--- src/rtl/mem_pkg.sv ---
// Shared encodings for the data-memory access stage.
package mem_pkg;

   localparam int unsigned XLEN  = 32;
   localparam int unsigned BE_W  = 4;
   localparam int unsigned CNT_W = 8;

   localparam logic [1:0] SZ_BYTE = 2'b00;
   localparam logic [1:0] SZ_HALF = 2'b01;
   localparam logic [1:0] SZ_WORD = 2'b10;

   typedef enum logic [1:0] {
      ST_IDLE   = 2'b00,
      ST_ACCESS = 2'b01,
      ST_DONE   = 2'b10
   } state_e;

   // Reserved size 11 behaves as a word access.
   function automatic logic is_misaligned(input logic [1:0] size, input logic [1:0] off);
      case (size)
         SZ_BYTE: return 1'b0;
         SZ_HALF: return off[0];
         default: return off != 2'b00;
      endcase
   endfunction

endpackage

--- src/rtl/load_formatter.sv ---
// Selects the addressed byte/half lane of a read word and sign/zero-extends it.
module load_formatter
   import mem_pkg::*;
(
   input  logic [XLEN-1:0] rdata,
   input  logic [1:0]      addr_lo,
   input  logic [1:0]      size,
   input  logic            is_unsigned,
   output logic [XLEN-1:0] data
);

   logic [7:0]  byte_lane;
   logic [15:0] half_lane;
   logic        ext_bit;

   always_comb begin
      byte_lane = rdata[7:0];
      case (addr_lo)
         2'b01:   byte_lane = rdata[15:8];
         2'b10:   byte_lane = rdata[23:16];
         2'b11:   byte_lane = rdata[31:24];
         default: byte_lane = rdata[7:0];
      endcase
      half_lane = addr_lo[1] ? rdata[31:16] : rdata[15:0];
      ext_bit   = 1'b0;
      data      = rdata;
      case (size)
         SZ_BYTE: begin
            ext_bit = ~is_unsigned & byte_lane[7];
            data    = {{24{ext_bit}}, byte_lane};
         end
         SZ_HALF: begin
            ext_bit = ~is_unsigned & half_lane[15];
            data    = {{16{ext_bit}}, half_lane};
         end
         default: data = rdata;
      endcase
   end

endmodule

--- src/rtl/mem_access_unit.sv ---
// MEM stage: issues one outstanding data-memory transaction per load/store,
// stalls the pipeline until it completes, and formats load data for MEM/WB.
module mem_access_unit
   import mem_pkg::*;
#(
   parameter int unsigned TIMEOUT_CYCLES = 16
) (
   input  logic              clk,
   input  logic              rst_n,
   input  logic [XLEN-1:0]   alu_result_in,
   input  logic [XLEN-1:0]   store_data_in,
   input  logic              MemRead_in,
   input  logic              MemWrite_in,
   input  logic [1:0]        size_in,
   input  logic              unsigned_in,
   input  logic              dmem_ready,
   input  logic [XLEN-1:0]   dmem_rdata,
   output logic              dmem_req,
   output logic              dmem_we,
   output logic [XLEN-1:0]   dmem_addr,
   output logic [BE_W-1:0]   dmem_be,
   output logic [XLEN-1:0]   dmem_wdata,
   output logic [XLEN-1:0]   mem_data_out,
   output logic              stall_out,
   output logic              misalign_err_out,
   output logic              bus_err_out
);

   localparam logic [CNT_W-1:0] TO_LAST = CNT_W'(TIMEOUT_CYCLES - 1);

   state_e            state_q, state_d;
   logic [CNT_W-1:0]  cnt_q, cnt_d;
   logic              req_q, req_d;
   logic              we_q, we_d;
   logic [XLEN-1:0]   addr_q, addr_d;
   logic [BE_W-1:0]   be_q, be_d;
   logic [XLEN-1:0]   wdata_q, wdata_d;
   logic [XLEN-1:0]   mdata_q, mdata_d;
   logic              bus_err_q, bus_err_d;
   logic [1:0]        addr_lo_q, addr_lo_d;
   logic [1:0]        size_q, size_d;
   logic              uns_q, uns_d;

   logic              mem_op;
   logic              misaligned;
   logic [XLEN-1:0]   load_data;

   assign mem_op     = MemRead_in | MemWrite_in;
   assign misaligned = is_misaligned(size_in, alu_result_in[1:0]);

   load_formatter u_load_formatter (
      .rdata       (dmem_rdata),
      .addr_lo     (addr_lo_q),
      .size        (size_q),
      .is_unsigned (uns_q),
      .data        (load_data)
   );

   // Next-state and registered-output logic.
   always_comb begin
      state_d   = state_q;
      cnt_d     = cnt_q;
      req_d     = req_q;
      we_d      = we_q;
      addr_d    = addr_q;
      be_d      = be_q;
      wdata_d   = wdata_q;
      mdata_d   = mdata_q;
      bus_err_d = 1'b0;
      addr_lo_d = addr_lo_q;
      size_d    = size_q;
      uns_d     = uns_q;
      case (state_q)
         ST_IDLE: begin
            if (mem_op && misaligned) begin
               mdata_d = '0;
            end else if (mem_op) begin
               state_d   = ST_ACCESS;
               cnt_d     = '0;
               req_d     = 1'b1;
               we_d      = MemWrite_in;
               addr_d    = {alu_result_in[XLEN-1:2], 2'b00};
               addr_lo_d = alu_result_in[1:0];
               size_d    = size_in;
               uns_d     = unsigned_in;
               be_d      = 4'b1111;
               wdata_d   = '0;
               if (MemWrite_in) begin
                  case (size_in)
                     SZ_BYTE: begin
                        be_d    = 4'b0001 << alu_result_in[1:0];
                        wdata_d = {4{store_data_in[7:0]}};
                     end
                     SZ_HALF: begin
                        be_d    = alu_result_in[1] ? 4'b1100 : 4'b0011;
                        wdata_d = {2{store_data_in[15:0]}};
                     end
                     default: wdata_d = store_data_in;
                  endcase
               end
            end
         end
         ST_ACCESS: begin
            if (dmem_ready) begin
               if (!we_q) begin
                  mdata_d = load_data;
               end
               req_d   = 1'b0;
               state_d = ST_DONE;
            end else if (cnt_q == TO_LAST) begin
               req_d     = 1'b0;
               mdata_d   = '0;
               bus_err_d = 1'b1;
               state_d   = ST_DONE;
            end else begin
               cnt_d = cnt_q + CNT_W'(1);
            end
         end
         default: state_d = ST_IDLE;
      endcase
   end

   always_ff @(posedge clk or negedge rst_n) begin
      if (!rst_n) begin
         state_q   <= ST_IDLE;
         cnt_q     <= '0;
         req_q     <= 1'b0;
         we_q      <= 1'b0;
         addr_q    <= '0;
         be_q      <= '0;
         wdata_q   <= '0;
         mdata_q   <= '0;
         bus_err_q <= 1'b0;
         addr_lo_q <= '0;
         size_q    <= '0;
         uns_q     <= 1'b0;
      end else begin
         state_q   <= state_d;
         cnt_q     <= cnt_d;
         req_q     <= req_d;
         we_q      <= we_d;
         addr_q    <= addr_d;
         be_q      <= be_d;
         wdata_q   <= wdata_d;
         mdata_q   <= mdata_d;
         bus_err_q <= bus_err_d;
         addr_lo_q <= addr_lo_d;
         size_q    <= size_d;
         uns_q     <= uns_d;
      end
   end

   // Stall and misalign flags are combinational so the hold takes effect this cycle.
   assign stall_out        = rst_n & (((state_q == ST_IDLE) & mem_op & ~misaligned) |
                                      (state_q == ST_ACCESS));
   assign misalign_err_out = rst_n & (state_q == ST_IDLE) & mem_op & misaligned;

   assign dmem_req     = req_q;
   assign dmem_we      = we_q;
   assign dmem_addr    = addr_q;
   assign dmem_be      = be_q;
   assign dmem_wdata   = wdata_q;
   assign mem_data_out = mdata_q;
   assign bus_err_out  = bus_err_q;

endmodule

--- config.mk ---
export PLATFORM = asap7
export DESIGN_NAME = mem_access_unit
export DESIGN_NICKNAME = d
export VERILOG_FILES = /design/src/rtl/mem_pkg.sv /design/src/rtl/load_formatter.sv /design/src/rtl/mem_access_unit.sv
export SDC_FILE = /design/constraint.sdc
export NUM_CORES = 1
export LEC_CHECK = 0
export ABC_AREA = 1
export BUFFER_PORTS_ARGS = -buffer_cell BUFx2_ASAP7_75t_R
export CORE_MARGIN = 1.2
export CORE_UTILIZATION = 38
export CORNER = WC
export CTS_CLUSTER_SIZE = 10
export DETAILED_ROUTE_END_ITERATION = 6
export GPL_TIMING_DRIVEN = 0
export PLACE_DENSITY = 0.69
export REMOVE_ABC_BUFFERS = 1
export SYNTH_ARGS = -nofsm -noshare
export SYNTH_HDL_FRONTEND = slang
export SYNTH_SLANG_ARGS = --single-unit
--- constraint.sdc ---
# times in ps, capacitances in fF
create_clock -name clk -period 960 [get_ports clk]
set_clock_uncertainty 20 [all_clocks]
set_input_delay 48 -clock clk [delete_from_list [all_inputs] [get_ports clk]]
set_output_delay 48 -clock clk [all_outputs]
set_load 0.5 [all_outputs]
# Word-level counts from Yosys, hierarchy flattened
# Index checks and enable logic that the tools add are counted.
# Widths: inputs -> output; s select.
# totals
inputBits	104
ff_bits	116
word_cells	84
# op_classes
eq_ne	14
add_sub_neg	1
muxes	32
bitwise_logic	13
shifts	1
n_reduce_logical	11
# op_table
op	count
$pmux 32 s2	3
$mux 32	5
$mux 8	4
$pmux 8 s3	1
$mux 16	1
$pmux 8 s2	1
$ne 2x2->1 const B	5
$add 8x1->8 const B	1
$and 1x1->1	8
$eq 2x1->1 const B	4
$eq 8x4->1 const B	1
$mux 2	4
$mux 4	2
$pmux 4 s2	1
$reduce_and 4->1	2
$mux 1	7
$logic_not 2->1	3
$ne 3x3->1 const B	2
$reduce_and 3->1	2
$reduce_and 5->1	1
$eq 2x2->1 const B	2
$pmux 1 s2	2
$pmux 2 s2	1
$reduce_bool 2->1	2
4 further kinds	7

# Depth between registers and ports, before layout
# Gate-level depths: netlist of the first run.
# depth
ltp_word	7
ltp_mapped	9
ltp_nobuf	8

# Cells and area by module
# Synthesis of the first run repeated with hierarchy kept, for this count alone.
# hier_totals
cells_unflattened	797
hier_area_um2	109.919
# by_module_without_submodules
module	area_each_um2	cells_per_inst	instances	seq_area_each_um2
mem_access_unit	92.218	656	1	43.973
load_formatter	17.700	141	1	0.000

# Worst setup path before layout of the first run
# OpenSTA, ideal clock, no wires.
# synth_timing
kind	register to register
start	register cnt_q[0]
end	register cnt_q[4]
t_required_ps	900.6
path_stages_with_launch	10
setup_slack_ps	527.9
t_arrival_ps	372.8
period_less_slack_ps	432.1
setup_time_ps	39.4
n_path_buf	1
cell_sequence	DFFASRHQNx1 NOR2x2 NAND2x2 NOR2x1 NAND2x1 NAND2x2 INVx3 BUFx3 NAND2x1 OAI21x1
# synth_via
elab_chain_cells	4
elab_cells_between_ends	7
classes_between	add/sub (1); eq/ne (2); mux (3); reduce/logical (1)
# synth_rtl
item	line_no	text
start: declaration	mem_access_unit.sv:32	logic [CNT_W-1:0] cnt_q, cnt_d;
start signal: assignment	mem_access_unit.sv:139	cnt_q <= cnt_d;
$add 8x1->8	mem_access_unit.sv:116	cnt_d = cnt_q + CNT_W'(1);
$mux 8	mem_access_unit.sv:110	end else if (cnt_q == TO_LAST) begin
$mux 8	mem_access_unit.sv:104	if (dmem_ready) begin
$pmux 8 s2	mem_access_unit.sv:73	case (state_q)
# Several ways; a longest one is shown, not always the timed one. The select of a mux whose other input is x is not followed.
# A chain may end at the register's enable or synchronous reset.

# Worst setup path after layout of the first run
# layout_timing
start	register size_q[1]
end	register mdata_q[25] (netlist: mem_data_out[25])
# layout_via
elab_chain_cells	5
elab_cells_between_ends	6
classes_between	eq/ne (1); mux (4); reduce/logical (1)
# layout_rtl
item	line_no	text
start: declaration	mem_access_unit.sv:41	logic [1:0] size_q, size_d;
start signal: assignment	mem_access_unit.sv:148	size_q <= size_d;
$eq 2x1->1 / $logic_not 2->1 (equally long branches)	load_formatter.sv:27	case (size)
$pmux 32 s2 (*)	load_formatter.sv:27	
$mux 32 (*)	mem_access_unit.sv:105	if (!we_q) begin
$mux 32 (*)	mem_access_unit.sv:104	
$pmux 32 s2 (*)	mem_access_unit.sv:73	
end signal: assignment	mem_access_unit.sv:145	mdata_q <= mdata_d;
end: declaration	mem_access_unit.sv:38	logic [XLEN-1:0] mdata_q, mdata_d;
# Every way passes the cells marked *; elsewhere a longest branch is shown, timed or not. The select of a mux whose other input is x is not followed.

==> results of run 1 <==
## power by group through the flow
stage | combinational (mW) | sequential [mW] | clock (mW)
finish | 0.345 | 0.203 | 0.122
floorplan | 0.200 | 0.207 | 0
CTS | 0.345 | 0.203 | 0.125
global route | 0.366 | 0.206 | 0.128
detailed placement | 0.310 | 0.205 | 0
global placement | 0.284 | 0.213 | 0
## per-stage QoR
step / std cells / area (um2)
after floorplan: 781 / 98.6
after global placement: 1103 / 117
after detailed placement: 1119 / 121
after CTS: 1383 / 143
after global routing: 1401 / 144
final: 1401 / 144
## routing by layer
layer,vias to the layer above,GRT usage [%],wire (um)
M1,3288,-,-
M2,4501,19.1,927
M3,458,18.1,1230
M4,137,2.75,206
M5,0,3.36,141
M6,0,0,0
M7,-,0,0
## registers in the layout (all words and copies together) (netlist names), 2 cells and up
signal        flops
cnt_q             8
size_q            2
addr_lo_q         2
state_q           2
dmem_be           4
dmem_wdata       32
dmem_addr        30
mem_data_out     32
## what timing repair did
item | 4_1_cts | 5_1_grt
hold buffers | 232 | 16
hold endpoints to repair | 220 | 11
setup endpoints to repair | 0 | 0
## final cells by class
cell class	count	area, um2	share of cell area (%)
inverter	148	6.55	4.54
tie	118	5.16	3.58
clock inverter	13	1.41	0.981
multi-input combinational	399	43.0	29.8
tap	116	3.38	2.35
sequential	116	44.0	30.5
timing repair buffer	472	37.0	25.7
clock buffer	19	3.75	2.60
## worst min-delay path, delay by kind of cell
family	cells	cell delay, ps
buffers and inverters	3	69
AO/OA/AOI/OAI	2	30
AND/OR/NAND/NOR	1	18
## kinds of logic (layout without fill, tap and decap cells)
family | Yosys count | after routing | synth area share (%)
AO/OA/AOI/OAI | 249 | 249 | 29.2
XOR/XNOR | 3 | 3 | 0.495
buffers and inverters | 191 | 652 | 10.5
flip-flops | 116 | 116 | 45.2
other | 2 | 118 | 0.0900
AND/OR/NAND/NOR | 147 | 147 | 14.5
## worst min path at each step
stage	start	to	slack, ps	depth (start not counted)
2_1_floorplan	rst_n	addr_lo_q[0]	-0.2	0
3_3_place_gp	dmem_wdata[10]	dmem_wdata[10]	62	1
3_5_place_dp	rst_n	mem_data_out[16]	53	1
4_1_cts	dmem_ready	bus_err_out	-29	4
5_1_grt	dmem_rdata[7]	mem_data_out[7]	1	5
6_report	dmem_rdata[25]	mem_data_out[25]	2	6
## placed cells by master (no fill, tap or decap), types with 3 or more instances in the layout
cell / n
AO221x1: 8
BUFx10: 20
DFFASRHQNx1: 116
AO21x1: 58
INVx2: 3
AO22x1: 30
OAI22x1: 16
BUFx2: 453
OA21x2: 10
NAND2x1: 29
OAI21x1: 87
AND3x1: 12
BUFx6f: 8
INVx5: 3
AND2x2: 15
INVx1: 144
NAND3x1: 7
AOI21x1: 39
NOR2x2: 3
TIEHIx1: 116
NOR2x1: 73
BUFx12f: 3
INVx3: 5
XOR2x2: 3
INVx4: 3
## Yosys cell counts (all sizes together)
cell type	number
TIELO	1
XOR2	3
AO22	30
NOR2	76
OAI21	87
AND3	12
AO21	58
DFFASRHQN	116
AOI21	39
AOI22	1
AO221	8
NAND2	31
INV	148
TIEHI	1
OR2	1
OA21	10
OR3	1
AND2	15
BUF	43
NAND3	9
AND4	2
OAI22	16
==> results.sh, run 1 <==
export IMPL_synth_top_cell_area_share_pct=45.2
export IMPL_grt_max_degree=47
export IMPL_r2r_end="mem_data_out[25]"
export IMPL_yosysTopAreaCell="DFFASRHQNx1"
export IMPL_power_mw=0.671
export IMPL_comb_power_share_pct=51.5
export IMPL_p_int_mw=0.407
export IMPL_clkTransAtPathRegs_ps=22
export IMPL_cts_made_buffers=17
export IMPL_maxCapViolCount=0
export IMPL_wire_per_inst_um=1.79
export IMPL_h_tree_depth=4
export IMPL_switchingPower_mw=0.262
export IMPL_period_share_pct=67.6
export IMPL_clockPowerShare_pct=18.3
export IMPL_crit_start="size_q[1]"
export IMPL_fmax_ghz=1.54
export IMPL_min_path_type="input port to flop"
export IMPL_drive_above_1_share_pct=42.3
export IMPL_critical_path_slowest_cell="DFFASRHQNx1"
export IMPL_reg2reg_from="size_q[1]"
export IMPL_fp_coreArea_um2=249
export IMPL_slowest_delay_ps=179
export IMPL_reg2reg_depth=6
export IMPL_swShare_pct=39.1
export IMPL_synth_area_leaders="DFFASRHQNx1 (45%), OAI21x1 (10%), NOR2x1 (6.6%), INVx1 (6.5%), AO21x1 (5.2%)"
export IMPL_path_cells="INVx2 -> NOR2x1 -> NAND2x1 -> NAND3x2 -> AOI21x1 -> OAI21x1"
export IMPL_cts_tree="built"
export IMPL_crit_type="flop to flop"
export IMPL_drt_initial_drc_count=140
export IMPL_required_ps=1019
export IMPL_grt_ovfl_total=0
export IMPL_worst_skew_pair_late_latency_ps=122
export IMPL_worst_path_stages=6
export IMPL_pwr_density_cell_nw_per_um2=4650
export IMPL_endpoint="mem_data_out[25]"
export IMPL_dp_hpwl_um=1680
export IMPL_die_h_um=18.4
export IMPL_post_cts_resized=0
export IMPL_finalNetCount=1376
export IMPL_critPathArrivalTime_ps=708
export IMPL_die_x_um=18.4
export IMPL_cts_setup_buffers=0
export IMPL_ir_drop_v=0.00186
export IMPL_grt_pass1_wl_um=3950
export IMPL_r2r_setup_slack_ps=311
export IMPL_cts_root_buffer="BUFx4"
export IMPL_drc=0
export IMPL_numClockSinks=116
export IMPL_synth_seq_cells=116
export IMPL_ant_nets=0
export IMPL_portBuffers=206
export IMPL_leakage_nw=1500
export IMPL_syn_area_um2=97.2
export IMPL_start_util_pct=39.0
export IMPL_final_core_util_pct=57.8
export IMPL_areaGrowthSynthToFinish_pct=48.4
export IMPL_layout_setup_ws_ps=311
export IMPL_finalHoldViolCount=0
export IMPL_gp_congestion=0.537
export IMPL_rows=58
export IMPL_critPathCaptureType="flop"
export IMPL_die_area_um2=338
export IMPL_crit_family="simple AND/OR/NAND/NOR gates"
export IMPL_timing_critical_path_from_type="flop"
export IMPL_rsz0062_at_grt="no"
export IMPL_vias=8384
export IMPL_antennaDiodeCount=0
export IMPL_syn_inst=708
export IMPL_seqPwrFrac_pct=30.3
export IMPL_syn_area_per_cell_um2=0.137
export IMPL_holdWs_ps=1.57
export IMPL_relSlewSlack_pct=7.64
export IMPL_yosys_cell_types_count=30
export IMPL_first_pass_iters=4
export IMPL_worst_pin_slew_ps=296
export IMPL_ys_seq_area_share_pct=45.2
export IMPL_drv_slew=0
export IMPL_cts_buffer_depth=2
export IMPL_viasPerCell=5.98
export IMPL_fin_crit_ps=649
export IMPL_io_pins=209
export IMPL_pre_cts_ws_ps=323
export IMPL_path_max_fanout=25
export IMPL_drt_wl_total_um=2500
export IMPL_tns_ps=0
export IMPL_first_global_vias=8214
export IMPL_crit_buf_inv=1
export IMPL_track_usage_pct=8.87
export IMPL_finalSetupViolations=0
export IMPL_fillerInstances=1326
export IMPL_status="finished clean"
export IMPL_yosys_warnings=1
Note: power is estimated with default switching activity, not from simulation.
==> run 2, diff against run 1 <==
==> constraint.sdc (replaced) <==
# times in ps, capacitances in fF
create_clock -name clk -period 660 [get_ports clk]
set_clock_uncertainty 20 [all_clocks]
set_input_delay 33 -clock clk [delete_from_list [all_inputs] [get_ports clk]]
set_output_delay 33 -clock clk [all_outputs]
set_load 0.5 [all_outputs]
==> run 2 against run 1 <==
  * Critical path depth unchanged
  * Power is 48% higher
  * Final cell count rose by 6.1%
  * Global-route usage barely moved
  * Sequential power is 44% higher
  * Clock power rose by 46%
  * Sequential share of layout area decreased by 1.3 points
  * Critical endpoint is now stall_out
==> results.sh, run 2 (synthesized netlist as in run 1, its figures left out) <==
export IMPL_finalNetCount=1461
export IMPL_path_cells="AND2x2 -> NAND2x1 -> NOR2x2 -> BUFx10 -> OA21x2 -> BUFx2"
export IMPL_status="finished clean"
export IMPL_critPathCaptureType="output pin"
export IMPL_rows=58
export IMPL_place_area_um2=121
export IMPL_pwr_density_cell_nw_per_um2=6620
export IMPL_leakage_nw=1590
export IMPL_finalHoldViolCount=0
export IMPL_relSlewSlack_pct=6.49
export IMPL_wl_m2_um=938
export IMPL_min_path_type="input port to flop"
export IMPL_critical_path_slowest_cell="DFFASRHQNx1"
export IMPL_drv_slew=0
export IMPL_die_x_um=18.4
export IMPL_dp_hpwl_um=1680
export IMPL_cts_root_buffer="BUFx4"
export IMPL_worst_skew_pair_late_latency_ps=122
export IMPL_die_area_um2=338
export IMPL_fillerInstances=1268
export IMPL_drc=0
export IMPL_grt_ovfl_total=0
export IMPL_gp_congestion=0.537
export IMPL_first_global_vias=8195
export IMPL_io_pins=209
export IMPL_start_util_pct=39.0
export IMPL_fin_crit_ps=558
export IMPL_wire_per_inst_um=1.77
export IMPL_path_max_fanout=12
export IMPL_finalSetupViolations=0
export IMPL_grt_max_degree=47
export IMPL_first_pass_iters=4
export IMPL_fmax_ghz=1.79
export IMPL_rsz0062_at_grt="no"
export IMPL_final_cell_area_um2=150
export IMPL_drive_above_1_share_pct=45.9
export IMPL_multi_input_area_um2=43.0
export IMPL_drt_wl_total_um=2630
export IMPL_track_usage_pct=8.88
export IMPL_drt_initial_drc_count=143
export IMPL_numClockSinks=116
export IMPL_h_tree_depth=4
export IMPL_slowest_delay_ps=117
export IMPL_final_cell_mix="BUFx2 (538), INVx1 (144), DFFASRHQNx1 (116), TIEHIx1 (116), OAI21x1 (87)"
export IMPL_areaGrowthSynthToFinish_pct=54.7
export IMPL_fp_coreArea_um2=249
export IMPL_worst_pin_slew_ps=299
export IMPL_cts_tree="built"
export IMPL_vias=8863
export IMPL_wl_m3_um=1310
export IMPL_antennaDiodeCount=0
export IMPL_maxCapViolCount=0
export IMPL_ant_nets=0
export IMPL_crit_type="flop to output pin"
export IMPL_viasPerCell=5.96
export IMPL_crit_buf_inv=2
export IMPL_final_common_cell="BUFx2"
export IMPL_critPathArrivalTime_ps=505
export IMPL_timing_critical_path_from_type="flop"
export IMPL_required_ps=607
export IMPL_period_share_pct=84.5
export IMPL_portBuffers=206
export IMPL_final_core_util_pct=60.3
export IMPL_ir_drop_v=0.00288
export IMPL_crit_family="simple AND/OR/NAND/NOR gates"
export IMPL_register_area_um2=44.0
export IMPL_grt_pass1_wl_um=3950
export IMPL_cts_made_buffers=17
export IMPL_clkTransAtPathRegs_ps=24
export IMPL_wl_m4_um=231
export IMPL_cts_buffer_depth=2
export IMPL_die_h_um=18.4
-- run 2: cell types whose count changed in the layout (fill, tap and decap cells not counted), sizes merged --
cell,change
BUF,+85
-- run 2: power by group --
part	internal [mW]	total, mW	switching (mW)	leakage (nW)
Sequential	0.246	0.293	0.0466	246
Combinational	0.259	0.525	0.265	1250
Clock	0.101	0.178	0.0772	97.0
Total	0.605	0.995	0.388	1590
-- run 2: layer usage --
layer  vias to the layer above  track usage [%]  share of wire (%)
M6                           0                0                  0
M7                           -                0                  0
M4                         137             2.66                8.8
M5                           0             3.32                5.4
M3                         516             18.4                 50
M1                        3458                -                  -
M2                        4752             19.0                 36
-- run 2: path summary, 6_finish.rpt --
check	startpoint	end	slack, ps	depth (start not counted)
max in group asynchronous	rst_n	dmem_wdata[3]	426	6
worst max-delay path	state_q[0]	stall_out	102	6
worst max register to register	cnt_q[0]	mem_data_out[1]	113	8
min in group asynchronous	rst_n	mem_data_out[28]	19	6
worst min register to register	dmem_be[2]	dmem_be[2]	62	1
worst min-delay path	dmem_rdata[26]	mem_data_out[26]	3	7
-- run 2: area by class of cell --
| class | count | share of cell area [%] |
|---|---|---|
| Sequential cell | 116 | 29.2 |
| Timing Repair Buffer | 557 | 28.7 |
| Multi-Input combinational cell | 399 | 28.6 |
| Inverter | 148 | 4.35 |
| Tie cell | 118 | 3.43 |
| Clock buffer | 19 | 2.49 |
| Tap cell | 116 | 2.25 |
| Clock inverter | 13 | 0.940 |
-- run 2: what timing repair did --
| item | CTS | global route |
|---|---|---|
| endpoints found under the hold margin | 220 | 60 |
| resized for setup | 0 | 0 |
| setup buffers | 0 | 5 |
| setup endpoints to repair | 0 | 8 |
| hold buffers | 232 | 96 |
-- run 2: worst reg2reg max path: cells and delay by family (launching register included) --
kind,cells,stage delay [ps]
simple gates,5,190
flops,1,118
buf+inv,1,108
compound gates,2,69
-- run 2: stage by stage --
stage | hold slack, ps | instances | setup slack [ps] | TNS, ps | total power [mW]
after floorplan | -15.2 | 781 | -155 | -2512 | 0.591
after global placement | 49.2 | 1103 | -402 | -15075 | 0.722
after detailed placement | 37.6 | 1119 | 22.5 | 0 | 0.748
after CTS | -50.0 | 1383 | 14.1 | 0 | 0.983
after global routing | 0.0600 | 1486 | 85.9 | 0 | 1.04
final | 3.14 | 1486 | 102 | 0 | 0.995
==> run 3, diff against run 2 <==
==> constraint.sdc (replaced) <==
# times in ps, capacitances in fF
create_clock -name clk -period 556 [get_ports clk]
set_clock_uncertainty 20 [all_clocks]
set_input_delay 27.8 -clock clk [delete_from_list [all_inputs] [get_ports clk]]
set_output_delay 27.8 -clock clk [all_outputs]
set_load 0.5 [all_outputs]
==> run 3 against run 2 <==
  * Flip-flop and latch count unchanged
  * Die area unchanged
  * Non-clock buffer count up 19
==> results.sh, run 3 (synthesized netlist as in run 1, its figures left out) <==
export IMPL_first_global_vias=8174
export IMPL_die_h_um=18.4
export IMPL_power_mw=1.19
export IMPL_m4_usage_pct=2.68
export IMPL_die_area_um2=338
export IMPL_first_pass_iters=4
export IMPL_pwr_density_cell_nw_per_um2=7820
export IMPL_portBuffers=206
export IMPL_cts_made_buffers=17
export IMPL_fin_crit_ps=531
export IMPL_areaGrowthSynthToFinish_pct=56.2
export IMPL_critPathCaptureType="flop"
export IMPL_fillerInstances=1248
export IMPL_fin_cells=1505
export IMPL_path_max_fanout=18
export IMPL_critical_path_slowest_cell="INVx2"
export IMPL_crit_type="flop to flop"
export IMPL_rsz0062_at_grt="no"
export IMPL_dp_hpwl_um=1680
export IMPL_antennaDiodeCount=0
export IMPL_drv_slew=0
export IMPL_m3_usage_pct=18.3
export IMPL_dp_cells=1119
export IMPL_drt_wl_total_um=2660
export IMPL_fmax_ghz=1.88
export IMPL_pre_cts_ws_ps=-81.5
export IMPL_numClockSinks=116
export IMPL_h_tree_depth=4
export IMPL_layout_setup_ws_ps=24.9
export IMPL_rows=58
export IMPL_ant_nets=0
export IMPL_start_util_pct=39.0
export IMPL_status="finished clean"
export IMPL_cts_tree="built"
export IMPL_track_usage_pct=8.87
export IMPL_cts_buffer_depth=2
export IMPL_finalNetCount=1480
export IMPL_min_path_type="input port to flop"
export IMPL_multi_input_area_um2=43.0
export IMPL_register_area_um2=44.0
export IMPL_gp_congestion=0.537
export IMPL_grt_use_m2_pct=19.0
export IMPL_slowest_delay_ps=113
export IMPL_relSlewSlack_pct=20.9
export IMPL_leakage_nw=1610
export IMPL_final_common_cell="BUFx2"
export IMPL_ir_drop_v=0.00332
export IMPL_final_cell_mix="BUFx2 (556), INVx1 (144), DFFASRHQNx1 (116), TIEHIx1 (116), OAI21x1 (87)"
export IMPL_critPathArrivalTime_ps=591
export IMPL_r2r_setup_slack_ps=25
export IMPL_drc=0
export IMPL_viasPerCell=5.94
export IMPL_clkTransAtPathRegs_ps=24
export IMPL_drive_above_1_share_pct=46.7
export IMPL_grt_ovfl_total=0
export IMPL_cts_root_buffer="BUFx4"
export IMPL_die_x_um=18.4
export IMPL_place_area_um2=121
export IMPL_worst_pin_slew_ps=253
export IMPL_io_pins=209
export IMPL_worst_skew_pair_late_latency_ps=122
export IMPL_top_usage_layer="M2"
export IMPL_maxCapViolCount=0
export IMPL_final_cell_area_um2=152
export IMPL_path_cells="AND2x2 -> OAI21x1 -> NOR2x1 -> INVx2 -> OAI22x1"
export IMPL_crit_buf_inv=1
export IMPL_fp_coreArea_um2=249
export IMPL_finalSetupViolations=0
export IMPL_grt_pass1_wl_um=3950
export IMPL_required_ps=616
export IMPL_drt_initial_drc_count=162
export IMPL_timing_critical_path_from_type="flop"
export IMPL_period_share_pct=95.5
export IMPL_crit_family="simple AND/OR/NAND/NOR gates"
export IMPL_finalHoldViolCount=0
export IMPL_grt_max_degree=47
export IMPL_wire_per_inst_um=1.77
export IMPL_vias=8934
-- run 3: per-stage QoR --
stage / hold slack (ps) / TNS [ps] / utilization (%)
after floorplan: -20.4 / -7682 / -
after global placement: 44.0 / -26501 / 46.9
after detailed placement: 32.4 / -1970 / 48.4
after CTS: -55.8 / 0 / 57.3
after global routing: 0.238 / 0 / 60.9
final: 1.60 / 0 / 60.9
-- run 3: worst register-to-register path: cells and delay by family (launching register included) --
| kind | cells | stage delay [ps] |
|---|---|---|
| simple gates | 2 | 162 |
| buf+inv | 1 | 114 |
| compound gates | 2 | 81 |
| flops | 1 | 111 |
-- run 3: worst paths after layout --
path,cells after the start,startpoint,endpoint
setup / recovery,5,state_q[0],dmem_wdata[10]
max in group asynchronous,5,rst_n,dmem_addr[2]
min in group asynchronous,4,rst_n,mem_data_out[0]
hold / removal,7,dmem_rdata[10],mem_data_out[10]
setup reg to reg,5,state_q[0],dmem_wdata[10]
hold reg to reg,1,dmem_be[2],dmem_be[2]
-- run 3: per-layer routing --
layer	part of all wire, %	wire length [um]	vias to the layer above
M1	-	-	3496
M2	36	957	4762
M3	50	1340	541
M7	0	0	-
M5	5.3	140	0
M4	8.3	222	135
M6	0	0	0
-- run 3: what timing repair did --
item / 4_1_cts / 5_1_grt
endpoints found under the setup margin: 19 / 34
hold buffers: 233 / 117
resized for setup: 0 / 2
hold endpoints to repair: 221 / 71
setup buffers: 1 / 1
-- run 3: area by class of cell --
cell class              instances  area share, %
repair buffers                576           29.4
flip-flops and latches        116           29.0
multi-input cells             399           28.3
inverters                     148           4.32
tie cells                     118           3.40
clock buffers                  19           2.47
well taps                     116           2.23
clock inverters                13          0.931
-- run 3: power breakdown --
group	leakage (nW)	total (mW)	internal [mW]	switching [mW]
logic	1270	0.629	0.310	0.317
clock network	97.0	0.211	0.120	0.0916
registers	246	0.347	0.292	0.0549
